[src/rtl/serial_digit_adder.sv]
// Digit-serial add/subtract: WIDTH/DIGIT RUN cycles from accept to out_valid.
// Accepts only in IDLE; the result holds in DONE until out_ready, no accept/result overlap.
module serial_digit_adder #(
  parameter int WIDTH = 8,
  parameter int DIGIT = 2
) (
  input  logic             clk,
  input  logic             rst,
  input  logic             in_valid,
  output logic             in_ready,
  input  logic [WIDTH-1:0] a,
  input  logic [WIDTH-1:0] b,
  input  logic             cin,
  input  logic             sub,
  output logic             out_valid,
  input  logic             out_ready,
  output logic [WIDTH-1:0] sum,
  output logic             cout,
  output logic             ovf,
  output logic             busy
);

  localparam int N  = WIDTH / DIGIT;
  localparam int CW = (N > 1) ? $clog2(N) : 1;

  typedef enum logic [1:0] {IDLE, RUN, DONE} state_t;

  state_t                 state_q, state_d;
  logic [WIDTH-1:0]       op_a, op_b, res;
  logic                   carry;
  logic [CW-1:0]          cnt;
  logic                   a_msb, b_msb;
  logic [DIGIT:0]         dsum;
  logic [WIDTH+DIGIT-1:0] res_cat;
  logic                   accept, last;

  assign accept  = in_valid && (state_q == IDLE);
  assign last    = (cnt == CW'(N - 1));
  assign dsum    = {1'b0, op_a[DIGIT-1:0]} + {1'b0, op_b[DIGIT-1:0]} + {{DIGIT{1'b0}}, carry};
  // New digit enters at the top; after N shifts the result is fully aligned.
  assign res_cat = {dsum[DIGIT-1:0], res};

  always_comb begin
    state_d   = state_q;
    in_ready  = 1'b0;
    out_valid = 1'b0;
    busy      = 1'b1;
    case (state_q)
      IDLE: begin
        in_ready = 1'b1;
        busy     = 1'b0;
        if (in_valid) state_d = RUN;
      end
      RUN:  if (last) state_d = DONE;
      DONE: begin
        out_valid = 1'b1;
        if (out_ready) state_d = IDLE;
      end
      default: state_d = IDLE;
    endcase
  end

  always_ff @(posedge clk) begin
    if (rst) begin
      state_q <= IDLE;
      op_a    <= '0;
      op_b    <= '0;
      res     <= '0;
      carry   <= 1'b0;
      cnt     <= '0;
      a_msb   <= 1'b0;
      b_msb   <= 1'b0;
    end else begin
      state_q <= state_d;
      if (accept) begin
        op_a  <= a;
        op_b  <= b ^ {WIDTH{sub}};
        // In subtract mode cin is the not-borrow input: a + ~b + cin = a - b - ~cin.
        carry <= cin;
        cnt   <= '0;
        a_msb <= a[WIDTH-1];
        b_msb <= b[WIDTH-1] ^ sub;
      end else if (state_q == RUN) begin
        op_a  <= op_a >> DIGIT;
        op_b  <= op_b >> DIGIT;
        res   <= res_cat[WIDTH+DIGIT-1:DIGIT];
        carry <= dsum[DIGIT];
        cnt   <= cnt + CW'(1);
      end
    end
  end

  assign sum  = res;
  assign cout = carry;
  assign ovf  = (a_msb == b_msb) && (res[WIDTH-1] != a_msb);

endmodule
[config.mk]
export PLATFORM = asap7
export DESIGN_NAME = serial_digit_adder
export DESIGN_NICKNAME = d
export VERILOG_FILES = /design/src/rtl/serial_digit_adder.sv
export SDC_FILE = /design/constraint.sdc
export NUM_CORES = 1
export LEC_CHECK = 0
export BUFFER_PORTS_ARGS = -buffer_cell BUFx2_ASAP7_75t_R
export CORE_MARGIN = 1
export CORE_UTILIZATION = 50
export CORNER = TC
export CTS_CLUSTER_SIZE = 8
export DETAILED_ROUTE_END_ITERATION = 8
export PLACE_DENSITY = 0.77
export REMOVE_ABC_BUFFERS = 1
export SLEW_MARGIN = 20
export SYNTH_ARGS = -nofsm -noshare
export SYNTH_HDL_FRONTEND = slang
export SYNTH_SLANG_ARGS = --single-unit
[constraint.sdc]
# times in ps, capacitances in fF
create_clock -name clk -period 220 [get_ports clk]
set_input_delay 22 -clock clk [delete_from_list [all_inputs] [get_ports clk]]
set_output_delay 22 -clock clk [all_outputs]
set_load 10 [all_outputs]
Yosys cells after proc, flatten, opt, wreduce, memory -nomap -nowiden

Index checks and enable logic that the tools add are counted.

Output and inout port bits: 13
Logic and storage cells: 42
Register bits after elaboration: 31
Input bits: 22

Reduce and logical (&&, ||, !) cells: 7
Equal/unequal tests: 8
Muxes and demuxes: 13
Bitwise gates (word level): 3
$add $sub $neg: 3

Operators with widths:

| cell                                                | number |
|---|---|
| 2-to-1 mux 8 bit                                    | 4 |
| XOR 8 bit                                           | 1 |
| 2-to-1 mux 2 bit                                    | 3 |
| != test 2 bit, second input constant                | 3 |
| case mux 2 bit (3 select lines)                     | 1 |
| 2-to-1 mux 1 bit                                    | 5 |
| equality test 2 bit, second input constant          | 2 |
| adder 2 x 2 -> 3 bit                                | 1 |
| adder 3 x 1 -> 3 bit                                | 1 |
| AND reduction 3 bit                                 | 1 |
| adder 2 x 1 -> 2 bit, second input constant         | 1 |
| equality test 2 x 1 -> 1 bit, second input constant | 1 |
| logical AND 1 bit                                   | 2 |
| logical NOT 2 bit                                   | 1 |
| AND reduction 2 bit                                 | 1 |
| nonzero test 2 bit                                  | 1 |
| OR reduction 2 bit                                  | 1 |
| equality test 1 bit                                 | 1 |
| != test 1 bit                                       | 1 |
| NOT 1 bit                                           | 1 |
| XOR 1 bit                                           | 1 |

Logic depth before layout (Yosys ltp)

Gate-level depths: netlist of run 1.

Word-level depth: 4
Depth in mapped cells: 6
Mapped depth without buffers: 6

Worst setup path after synthesis of run 1

No wires, ideal clock.

Path kind: register -> register
Start: register carry (netlist: cout)
End: register res[7] (netlist: sum[7])
Clock period less this slack: 265.0 ps
Library setup time: 20.5 ps
Path buffers: 0
Slack: -45.0 ps
Stages on the path, launching flop included: 7
Data required time: 199.5 ps
Data arrival time: 244.5 ps
Cell sequence: DFFHQNx1 INVx1 FAx1 INVx1 FAx1 NAND2x1 OA211x2

Cells in the longest elaborated chain, start to end: 1

Ends and longest elaborated chain:

| element                | line | text |
|---|---|---|
| from (decl)            | 30   | `logic carry;` |
| from (signal assigned) | 79   | `carry <= cin;` |
| from (signal assigned) | 87   | `carry <= dsum[DIGIT];` |
| adder 3 x 1 -> 3 bit   | 39   | `assign dsum = {1'b0, op_a[DIGIT-1:0]} + {1'b0, op_b[DIGIT-1:0]} + {{DIGIT{1'b0}}, carry};` |
| to (signal assigned)   | 86   | `res <= res_cat[WIDTH+DIGIT-1:DIGIT];` |
| to (decl)              | 29   | `logic [WIDTH-1:0] op_a, op_b, res;` |

Every way passes these cells.
A chain may end at the register's enable or synchronous reset.

Worst setup path in the final report of run 1

Start: register state_q[1]
End: output port busy

Cells in the longest elaborated chain, start to end: 2

Ends and longest elaborated chain:

| element                | line | text |
|---|---|---|
| from (decl)            | 28   | `state_t state_q, state_d;` |
| from (signal assigned) | 74   | `state_q <= state_d;` |
| logical NOT 2 bit      | 48   | `case (state_q)` |
| 2-to-1 mux 1 bit       | 48   |  |
| to (decl)              | 20   | `output logic busy` |

Every way passes these cells.

==> flow_metrics.tcl, run 1 <==
set metrics [dict create \
    post_layout_min_period_ps 220.9 \
    dpl_cell_area_um2 25.76 \
    synth.yosys.seq_area_share_pct 40.31 \
    ff2ff_path_depth 6 \
    antennaDiodeCount 0 \
    clk_latency_ps 51 \
    worst_pin_slew_ps 70.41 \
    crit_arrival_ps 199 \
    max_cap_violations 0 \
    final_min_period_over_clock_period_pct 100.4 \
    grt_pass1_wl_um 706 \
    slew_violations 0 \
    die_height_um 8.696 \
    initial_utilization_pct 52.10 \
    critical_path.reg2reg.endpoint "sum[7]$_SDFFE_PP0P_" \
    wl_per_cell_um 1.672 \
    gpl.final_weighted_congestion 0.4870 \
    r2r-start "cout$_SDFFE_PP0P_" \
    cts-buffers-inserted 5 \
    max_fanout_on_critical_path 5 \
    drt_drc 0 \
    result_of_the_run "complete, but fails checks" \
    clk_transition_reported_paths_ps 30 \
    synthesis.instances 158 \
    drt-total-wl_um 433 \
    synthesis.area_um2 22.42 \
    drt_iter0_markers 33 \
    violations_in_the_final_reports "setup timing" \
    fin_cells 259 \
    ctsLongestPathBuffers 2 \
    total_power_uw 397.1 \
    m4_usage_pct 3.944 \
    cts-root-buf "BUFx2" \
    cts_tree "done" \
    setup-violations-final 1 \
    final_design_area_no_fill_um2 28.15 \
    grt_use_m2_pct 14.88 \
    critical_path_source_type "flop" \
    die_area_um2 75.62 \
    placement.io_buffers 34 \
    rsz0062_at_grt "yes" \
    vdd.ir_drop.worst_mv 3.113 \
    via_per_inst 6.251 \
    dp_worst_setup_slack_ps -6.606 \
    postRouteAntennaNets 0 \
    io_pins 35 \
    min_from "rst" \
    cts.sinks 31 \
    layout-area-overhead-vs-synth_pct 25.55 \
    top_usage_layer_grt "M2" \
    whs_endpoint "op_b[6]$_SDFFE_PP0P_" \
    synth_warnings 1 \
    dp_hpwl_um 314.6 \
    chip_width_um 8.696 \
    power_leakage_uw 0.02491 \
    whs_path_depth 3 \
    first_global_vias 1607 \
    layout.cells.most_common_list "38 x BUFx2, 31 x DFFHQNx1, 18 x INVx1, 16 x BUFx3, 14 x NAND2x1" \
    detailroute.via_count 1619 \
    numPlacedInstances 238 \
    cp_data_required_time_ps 198 \
    layout.nets 235 \
    number_of_library_cell_types_mapped_by_synthesis 27 \
    worst-setup-path-type "flop to output port" \
    drt_pass1_iterations 2 \
    fmaxAchievable_mhz 4527 \
    skew_ps 4.040 \
    timing.final.hold_violations 0 \
    cts_max_level 2 \
    hold_path_class "primary input to flop" \
    yosys_register_bits 31 \
    core_area_um2 43.04 \
    worst_slack_ps -0.9175 \
    worst_slew_margin_rel_pct 78.00 \
    mostFrequentLayoutCell "BUFx2" \
    gr-total-overflow 0 \
    syn-mean-instance-area_um2 0.1419 \
    pwr_density_cell_mw_per_mm2 14100 \
    fraction_of_layout_instances_using_a_drive_strength_above_1_pct 53.55 \
    critical_path.startpoint "state_q[1]$_SDFFE_PP0P_" \
    n_fill_cell 234 \
    r2r_setup_slack_ps 3 \
    grt_max_degree 17 \
    m3_track_demand_over_resource_in_global_routing_pct 14.39 \
    critical_path.endpoint_type "output port" \
    core.rowCount 24 \
    grt_use_total_pct 7.387 \
]
## layout make-up
class	instances	area (um^2)	area share, %
inverters	24	1.196	4.247
well taps	48	1.400	4.972
multi-input cells	94	11.04	39.20
flip-flops and latches	31	9.040	32.11
clock buffers	7	0.6853	2.434
repair buffers	55	4.797	17.04
## where the power goes
part           internal [uW]  total (uW)  switching, uW
Sequential               180         185           5.19
Clock                   50.4         107           56.2
Combinational           48.1         105           57.2
## cell usage after synthesis, drive strengths merged
master | number | area [um^2]
DFFHQN | 31 | 9.040
INV | 24 | 1.152
NAND2 | 17 | 1.662
NOR2 | 12 | 1.225
BUF | 10 | 1.298
OA211 | 8 | 0.9331
OA222 | 8 | 1.400
AO21 | 7 | 0.6124
XOR2 | 7 | 1.123
OR3 | 6 | 0.5249
AND3 | 5 | 0.4374
AO222 | 5 | 0.8748
AND2 | 4 | 0.4082
AOI21 | 4 | 0.4666
OA21 | 4 | 0.4082
AND4 | 2 | 0.2041
FA | 2 | 0.4082
OR2 | 1 | 0.08748
XNOR2 | 1 | 0.1604
## repair_timing
item / CTS / global route
hold buffers: 3 / 0
gates resized for setup: 14 / 4
endpoints found under the hold margin: 3 / 0
cloned: 0 / 1
endpoints found under the setup margin: 5 / 13
pin swaps: 5 / 2
setup buffers: 6 / 4
## through the flow
| stage | setup TNS, ps | utilization (%) | hold slack [ps] |
|---|---|---|---|
| after floorplan | -426.0 | - | 16.71 |
| after global placement | 0 | 59.86 | 50.22 |
| after detailed placement | -6.606 | 59.86 | 51.59 |
| after CTS | -18.60 | 64.09 | 5.486 |
| after global routing | -27.31 | 65.41 | 5.984 |
| final | -0.9175 | 65.41 | 8.091 |
## routing by layer
| metal | wire, um | up-vias |
|---|---|---|
| M1 | - | 641 |
| M2 | 159 | 869 |
| M3 | 204 | 88 |
| M4 | 46 | 21 |
| M5 | 22 | 0 |
| M6 | 0 | 0 |
| M7 | 0 | - |
## state kept, by name (all words and copies together) (netlist names)
name,count
cout,1
b_msb,1
op_b,8
cnt,2
sum,8
a_msb,1
state_q,2
op_a,8
## worst max path at each step
stage                                 endpoint  slack (ps)  cells past startpoint
after CTS                                 busy          -3                      4
after floorplan           op_b[6]$_SDFFE_PP0P_         -58                      5
after global routing                       ovf          -9                      4
after global placement     sum[7]$_SDFFE_PP0P_           2                      6
final                                     busy        -0.9                      4
after detailed placement   sum[7]$_SDFFE_PP0P_          -7                      6
## critical path, cell delays in order, from the launching register on
cell	delay (ps)
DFFHQNx1	62
BUFx6f	26
NAND2x2	16
BUFx6f	22
BUFx12f	19
## cell families (layout without fill, tap and decap cells)
| kind of cell | Yosys count | after routing | synth area share (%) |
|---|---|---|---|
| buf+inv | 34 | 86 | 10.92 |
| compound gates | 36 | 37 | 20.94 |
| fa+ha+maj | 2 | 2 | 1.821 |
| flops | 31 | 31 | 40.31 |
| xor+xnor | 8 | 8 | 5.722 |
| simple gates | 47 | 47 | 20.29 |
Note: power is estimated with default switching activity, not from simulation.
==> inputs of run 2 (changes only) <==
CORE_UTILIZATION = 55   (was 50)
PLACE_DENSITY = 0.81   (was 0.77)
clock period = 229 ps   (was 220 ps; I/O delays follow)
==> run 2 against run 1 <==
  * The run now ends clean
  * First-iteration DRC count is 39% higher
  * Clock power is 4% lower
  * Critical path depth is 2 higher
  * Clock-buffer cell count is 1 higher
  * Routed wire length is 3.0% lower
  * Cell count is 2.3% lower
  * Global-route usage is 0.47 points higher
  * Setup slack better by 4.3 ps
  * Non-clock buffer count is 4 lower
  * Flip-flop and latch count stayed put
  * Register-to-register slack hardly changed
==> flow_metrics.tcl, run 2 (synthesis gave the netlist of run 1 again) <==
set metrics [dict create \
    wl_per_cell_um 1.660 \
    ff2ff_path_depth 6 \
    mostFrequentLayoutCell "BUFx2" \
    dpl_cell_area_um2 25.47 \
    chip_width_um 8.385 \
    dp_hpwl_um 308.1 \
    cts-buffers-inserted 5 \
    drt_iter0_markers 46 \
    grt_use_total_pct 7.859 \
    clk_latency_ps 51 \
    layout.cells.most_common_list "42 x BUFx2, 31 x DFFHQNx1, 18 x INVx1, 14 x NAND2x1, 12 x BUFx3" \
    grt_max_degree 17 \
    initial_utilization_pct 57.15 \
    via_per_inst 6.277 \
    register_area_um2 9.040 \
    drt-total-wl_um 420 \
    skew_ps 4.308 \
    rsz0062_at_grt "yes" \
    antennaDiodeCount 0 \
    core.rowCount 23 \
    result_of_the_run "finished clean" \
    n_fill_cell 209 \
    cts.sinks 31 \
    gpl.final_weighted_congestion 0.5040 \
    cp_data_required_time_ps 268 \
    cts_max_level 2 \
    gr-total-overflow 0 \
    detailroute.via_count 1588 \
    die_area_um2 70.31 \
    crit_arrival_ps 265 \
    timing.final.hold_violations 0 \
    placement.io_buffers 34 \
    layout.nets 230 \
    cts-root-buf "BUFx2" \
    critical_path.startpoint "cout$_SDFFE_PP0P_" \
    fmaxAchievable_mhz 4432 \
    power_leakage_uw 0.02388 \
    r2r-start "cout$_SDFFE_PP0P_" \
    io_pins 35 \
    setup-violations-final 0 \
    hold_path_class "primary input to flop" \
    final_design_area_no_fill_um2 27.53 \
    slew_violations 0 \
    worst_slew_margin_rel_pct 73.15 \
    worst-setup-path-type "flop to flop" \
    timing.setup.tns_ps 0 \
    max_cap_violations 0 \
    vdd.ir_drop.worst_mv 4.303 \
    pwr_density_cell_mw_per_mm2 13720 \
    first_global_vias 1570 \
    postRouteAntennaNets 0 \
    cts_tree "done" \
    post_layout_min_period_ps 225.6 \
    whs_path_depth 4 \
    timing.hold.ws_ps 9.671 \
    fraction_of_layout_instances_using_a_drive_strength_above_1_pct 52.66 \
    drt_drc 0 \
    die_height_um 8.385 \
    clk_transition_reported_paths_ps 29 \
    layout-area-overhead-vs-synth_pct 22.76 \
    critical_path.endpoint_type "flop" \
    ctsLongestPathBuffers 2 \
    min_from "a[5]" \
    critical_path_source_type "flop" \
    max_fanout_on_critical_path 2 \
    grt_pass1_wl_um 675 \
    drt_pass1_iterations 3 \
    multi_input_comb_area_um2 10.94 \
    worst_pin_slew_ps 85.93 \
    core_area_um2 39.23 \
    final_min_period_over_clock_period_pct 98.52 \
]
run 2: layout make-up:
type	instances	area share, %
multi-input combinational	93	39.72
sequential	31	32.84
timing repair buffer	51	15.63
tap	46	4.873
inverter	24	4.343
clock buffer	8	2.595
run 2: worst paths after layout:
check	to	slack [ps]
worst max-delay path	sum[7]$_SDFFE_PP0P_	3
worst min-delay path	op_a[5]$_SDFFE_PP0P_	10
worst max register to register	sum[7]$_SDFFE_PP0P_	3
worst min register to register	op_b[7]$_SDFFE_PP0P_	66
run 2: repair_timing:
action | in CTS | in global routing
pin swaps | 0 | 5
setup buffers | 3 | 3
cloned | 0 | 0
hold endpoints to repair | 6 | 0
gates resized for setup | 9 | 7
endpoints found under the setup margin | 4 | 5
hold buffers | 5 | 0
run 2: metal layers:
layer  track usage [%]  wire, um  vias up
M1                   -         -      629
M2               15.68       153      838
M3               15.38       198      100
M4               3.661        43       21
M5               4.096        25        0
M6                   0         0        0
M7                   0         0        -
run 2: report_power, final:
group	internal [uW]	total, uW	switching [uW]
logic	43.2	97.3	54.1
clock network	48.8	103	53.7
registers	173	178	5.00
total	265	378	113
run 2: critical path: stages, from the launching register on:
cell      delay, ps
DFFHQNx1         63
INVx2            14
FAx1             22
INVx1            19
FAx1             52
NAND2x1          17
OA211x2          28
run 2: per-stage QoR:
stage	instances	power (uW)	util, %	setup slack [ps]
final	253	377.8	70.16	3.383
after global routing	253	386.4	70.16	-2.612
after CTS	250	374.8	68.90	0.8619
after detailed placement	234	275.2	64.92	1.445
after global placement	234	273.9	64.92	12.03
after floorplan	148	251.3	-	-49.24
==> inputs of run 3 (changes only) <==
CORE_UTILIZATION = 40   (was 55)
PLACE_DENSITY = not set   (was 0.81)
==> run 3 against run 2 <==
  * Hold slack better by 0.30 ps
  * Cell count up 3.6%
  * Clock skew shrank 0.27 ps
  * Clock power barely moved
  * Non-clock buffer count increased by 2
  * Sequential share of layout area shrank 0.48 points
  * Critical endpoint unchanged
  * Largest power group unchanged
  * Highest routed layer unchanged
==> flow_metrics.tcl, run 3 (synthesis gave the netlist of run 1 again) <==
set metrics [dict create \
    result_of_the_run "finished clean" \
    r2r-start "cout$_SDFFE_PP0P_" \
    worst-setup-path-type "flop to flop" \
    vdd.ir_drop.worst_mv 3.122 \
    fmaxAchievable_mhz 4459 \
    critical_path_source_type "flop" \
    grt_use_total_pct 6.174 \
    hold_path_class "primary input to flop" \
    drt_pass1_iterations 3 \
    cts-buffers-inserted 5 \
    critical_path_cell_by_cell "INVx2 -> FAx1 -> INVx1 -> FAx1 -> NAND2x1 -> OA211x2" \
    cts.sinks 31 \
    pwr_density_cell_mw_per_mm2 13550 \
    critical_path.startpoint "cout$_SDFFE_PP0P_" \
    core.rowCount 27 \
    power_leakage_uw 0.02421 \
    cp_max_delay_cell "DFFHQNx1" \
    multi_input_comb_area_um2 10.94 \
    skew_ps 4.042 \
    layout-area-overhead-vs-synth_pct 24.58 \
    max_cap_violations 0 \
    largest_stage_delay_on_the_critical_path_ps 61 \
    setup-violations-final 0 \
    clk_latency_ps 50 \
    timing.final.hold_violations 0 \
    detailroute.via_count 1582 \
    cts_tree "done" \
    layout.nets 232 \
    chip_width_um 9.487 \
    timing.setup.tns_ps 0 \
    first_global_vias 1631 \
    ff2ff_path_depth 6 \
    post_layout_min_period_ps 224.3 \
    combPwrFrac_pct 26.1 \
    critical_path.endpoint_type "flop" \
    gr-total-overflow 0 \
    gpl.final_weighted_congestion 0.4817 \
    layout.cells.most_common_list "38 x BUFx2, 31 x DFFHQNx1, 18 x INVx1, 16 x BUFx3, 14 x NAND2x1" \
    share_seq_of_total_power_pct 47.0 \
    worst_slack_ps 4.731 \
    dp_hpwl_um 325.3 \
    drt_drc 0 \
    mostFrequentLayoutCell "BUFx2" \
    crit_path_frequent_cell "FAx1" \
    total_power_uw 378.7 \
    via_per_inst 6.038 \
    final_min_period_over_clock_period_pct 97.93 \
    wl_per_cell_um 1.611 \
    worst_pin_slew_ps 62.07 \
    max_fanout_on_critical_path 2 \
    placement.io_buffers 34 \
    die_height_um 9.487 \
    grt_max_degree 17 \
    fraction_of_layout_instances_using_a_drive_strength_above_1_pct 52.88 \
    postRouteAntennaNets 0 \
    slew_violations 0 \
    power.internal_uw 265.9 \
    switchingPower_uw 112.7 \
    grt_pass1_wl_um 691 \
    worstSetupEndpoint "sum[7]$_SDFFE_PP0P_" \
    n_fill_cell 281 \
    drt_iter0_markers 27 \
    rsz0062_at_grt "yes" \
    io_pins 35 \
    power_switching_share_pct 29.77 \
    p_clk_share_pct 26.9 \
    die_area_um2 90.00 \
    register_area_um2 9.040 \
    initial_utilization_pct 41.28 \
    r2r_setup_slack_ps 5 \
    worst_slew_margin_rel_pct 80.60 \
    ctsLongestPathBuffers 2 \
    cts_max_level 2 \
    drt-total-wl_um 422 \
    dp_worst_setup_slack_ps 2.239 \
    cp_data_required_time_ps 268 \
    clk_transition_reported_paths_ps 29 \
    cts-root-buf "BUFx2" \
    antennaDiodeCount 0 \
    crit_arrival_ps 263 \
    core_area_um2 54.33 \
    critical_path.reg2reg.endpoint "sum[7]$_SDFFE_PP0P_" \
]
run 3: layer usage:
metal	wire length, um	GRT usage, %	vias up	share of wire (%)
M5	24	2.735	0	5.7
M6	0	0	0	0
M1	-	-	632	-
M7	0	0	-	0
M2	153	11.78	842	36
M3	206	12.42	86	49
M4	37	3.215	22	8.8
run 3: per-stage QoR:
| stage | cell area [um^2] | hold WS (ps) | util (%) | std cells |
|---|---|---|---|---|
| 2_1_floorplan | 21.13 | 17.61 | - | 148 |
| 3_3_place_gp | 25.79 | 51.01 | 47.48 | 243 |
| 3_5_place_dp | 25.79 | 52.56 | 47.48 | 243 |
| 4_1_cts | 27.35 | 7.542 | 50.35 | 258 |
| 5_1_grt | 27.94 | 5.621 | 51.42 | 262 |
| 6_report | 27.94 | 9.972 | 51.42 | 262 |
run 3: layout make-up:
type                            instances  share of cell area [%]
Multi-Input combinational cell         93                   39.14
Clock buffer                            7                   2.453
Timing Repair Buffer                   53                   16.13
Inverter                               24                   4.280
Sequential cell                        31                   32.36
Tap cell                               54                   5.637
run 3: power by group through the flow:
stage,Clock [uW],Combinational (uW),Sequential [uW]
after CTS,104,95.7,178
final,102,98.9,178
after floorplan,0,66.6,185
after global placement,0,90.1,185
after global routing,108,103,178
after detailed placement,0,91.3,185
run 3: worst min-delay path by stage:
stage	start	end	slack [ps]	cells past startpoint
2_1_floorplan	rst	op_a[6]$_SDFFE_PP0P_	18	1
3_3_place_gp	a[6]	op_a[6]$_SDFFE_PP0P_	51	3
3_5_place_dp	a[6]	op_a[6]$_SDFFE_PP0P_	53	3
4_1_cts	a[1]	op_a[1]$_SDFFE_PP0P_	8	4
5_1_grt	a[1]	op_a[1]$_SDFFE_PP0P_	6	4
6_report	a[5]	op_a[5]$_SDFFE_PP0P_	10	4
run 3: worst max-delay path: cells and delay by family, from the launching register on:
kind / cells / cell delay, ps
adder cells (fa/ha/maj): 2 / 74
flip-flops: 1 / 61
buffers and inverters: 2 / 34
AO/OA/AOI/OAI: 1 / 27
AND/OR/NAND/NOR: 1 / 16
run 3: timing repair:
item | in CTS | in global routing
setup endpoints to repair | 4 | 5
hold buffers | 3 | 0
setup buffers | 5 | 4
pin swaps | 0 | 4
hold endpoints to repair | 3 | 0
resized for setup | 9 | 7
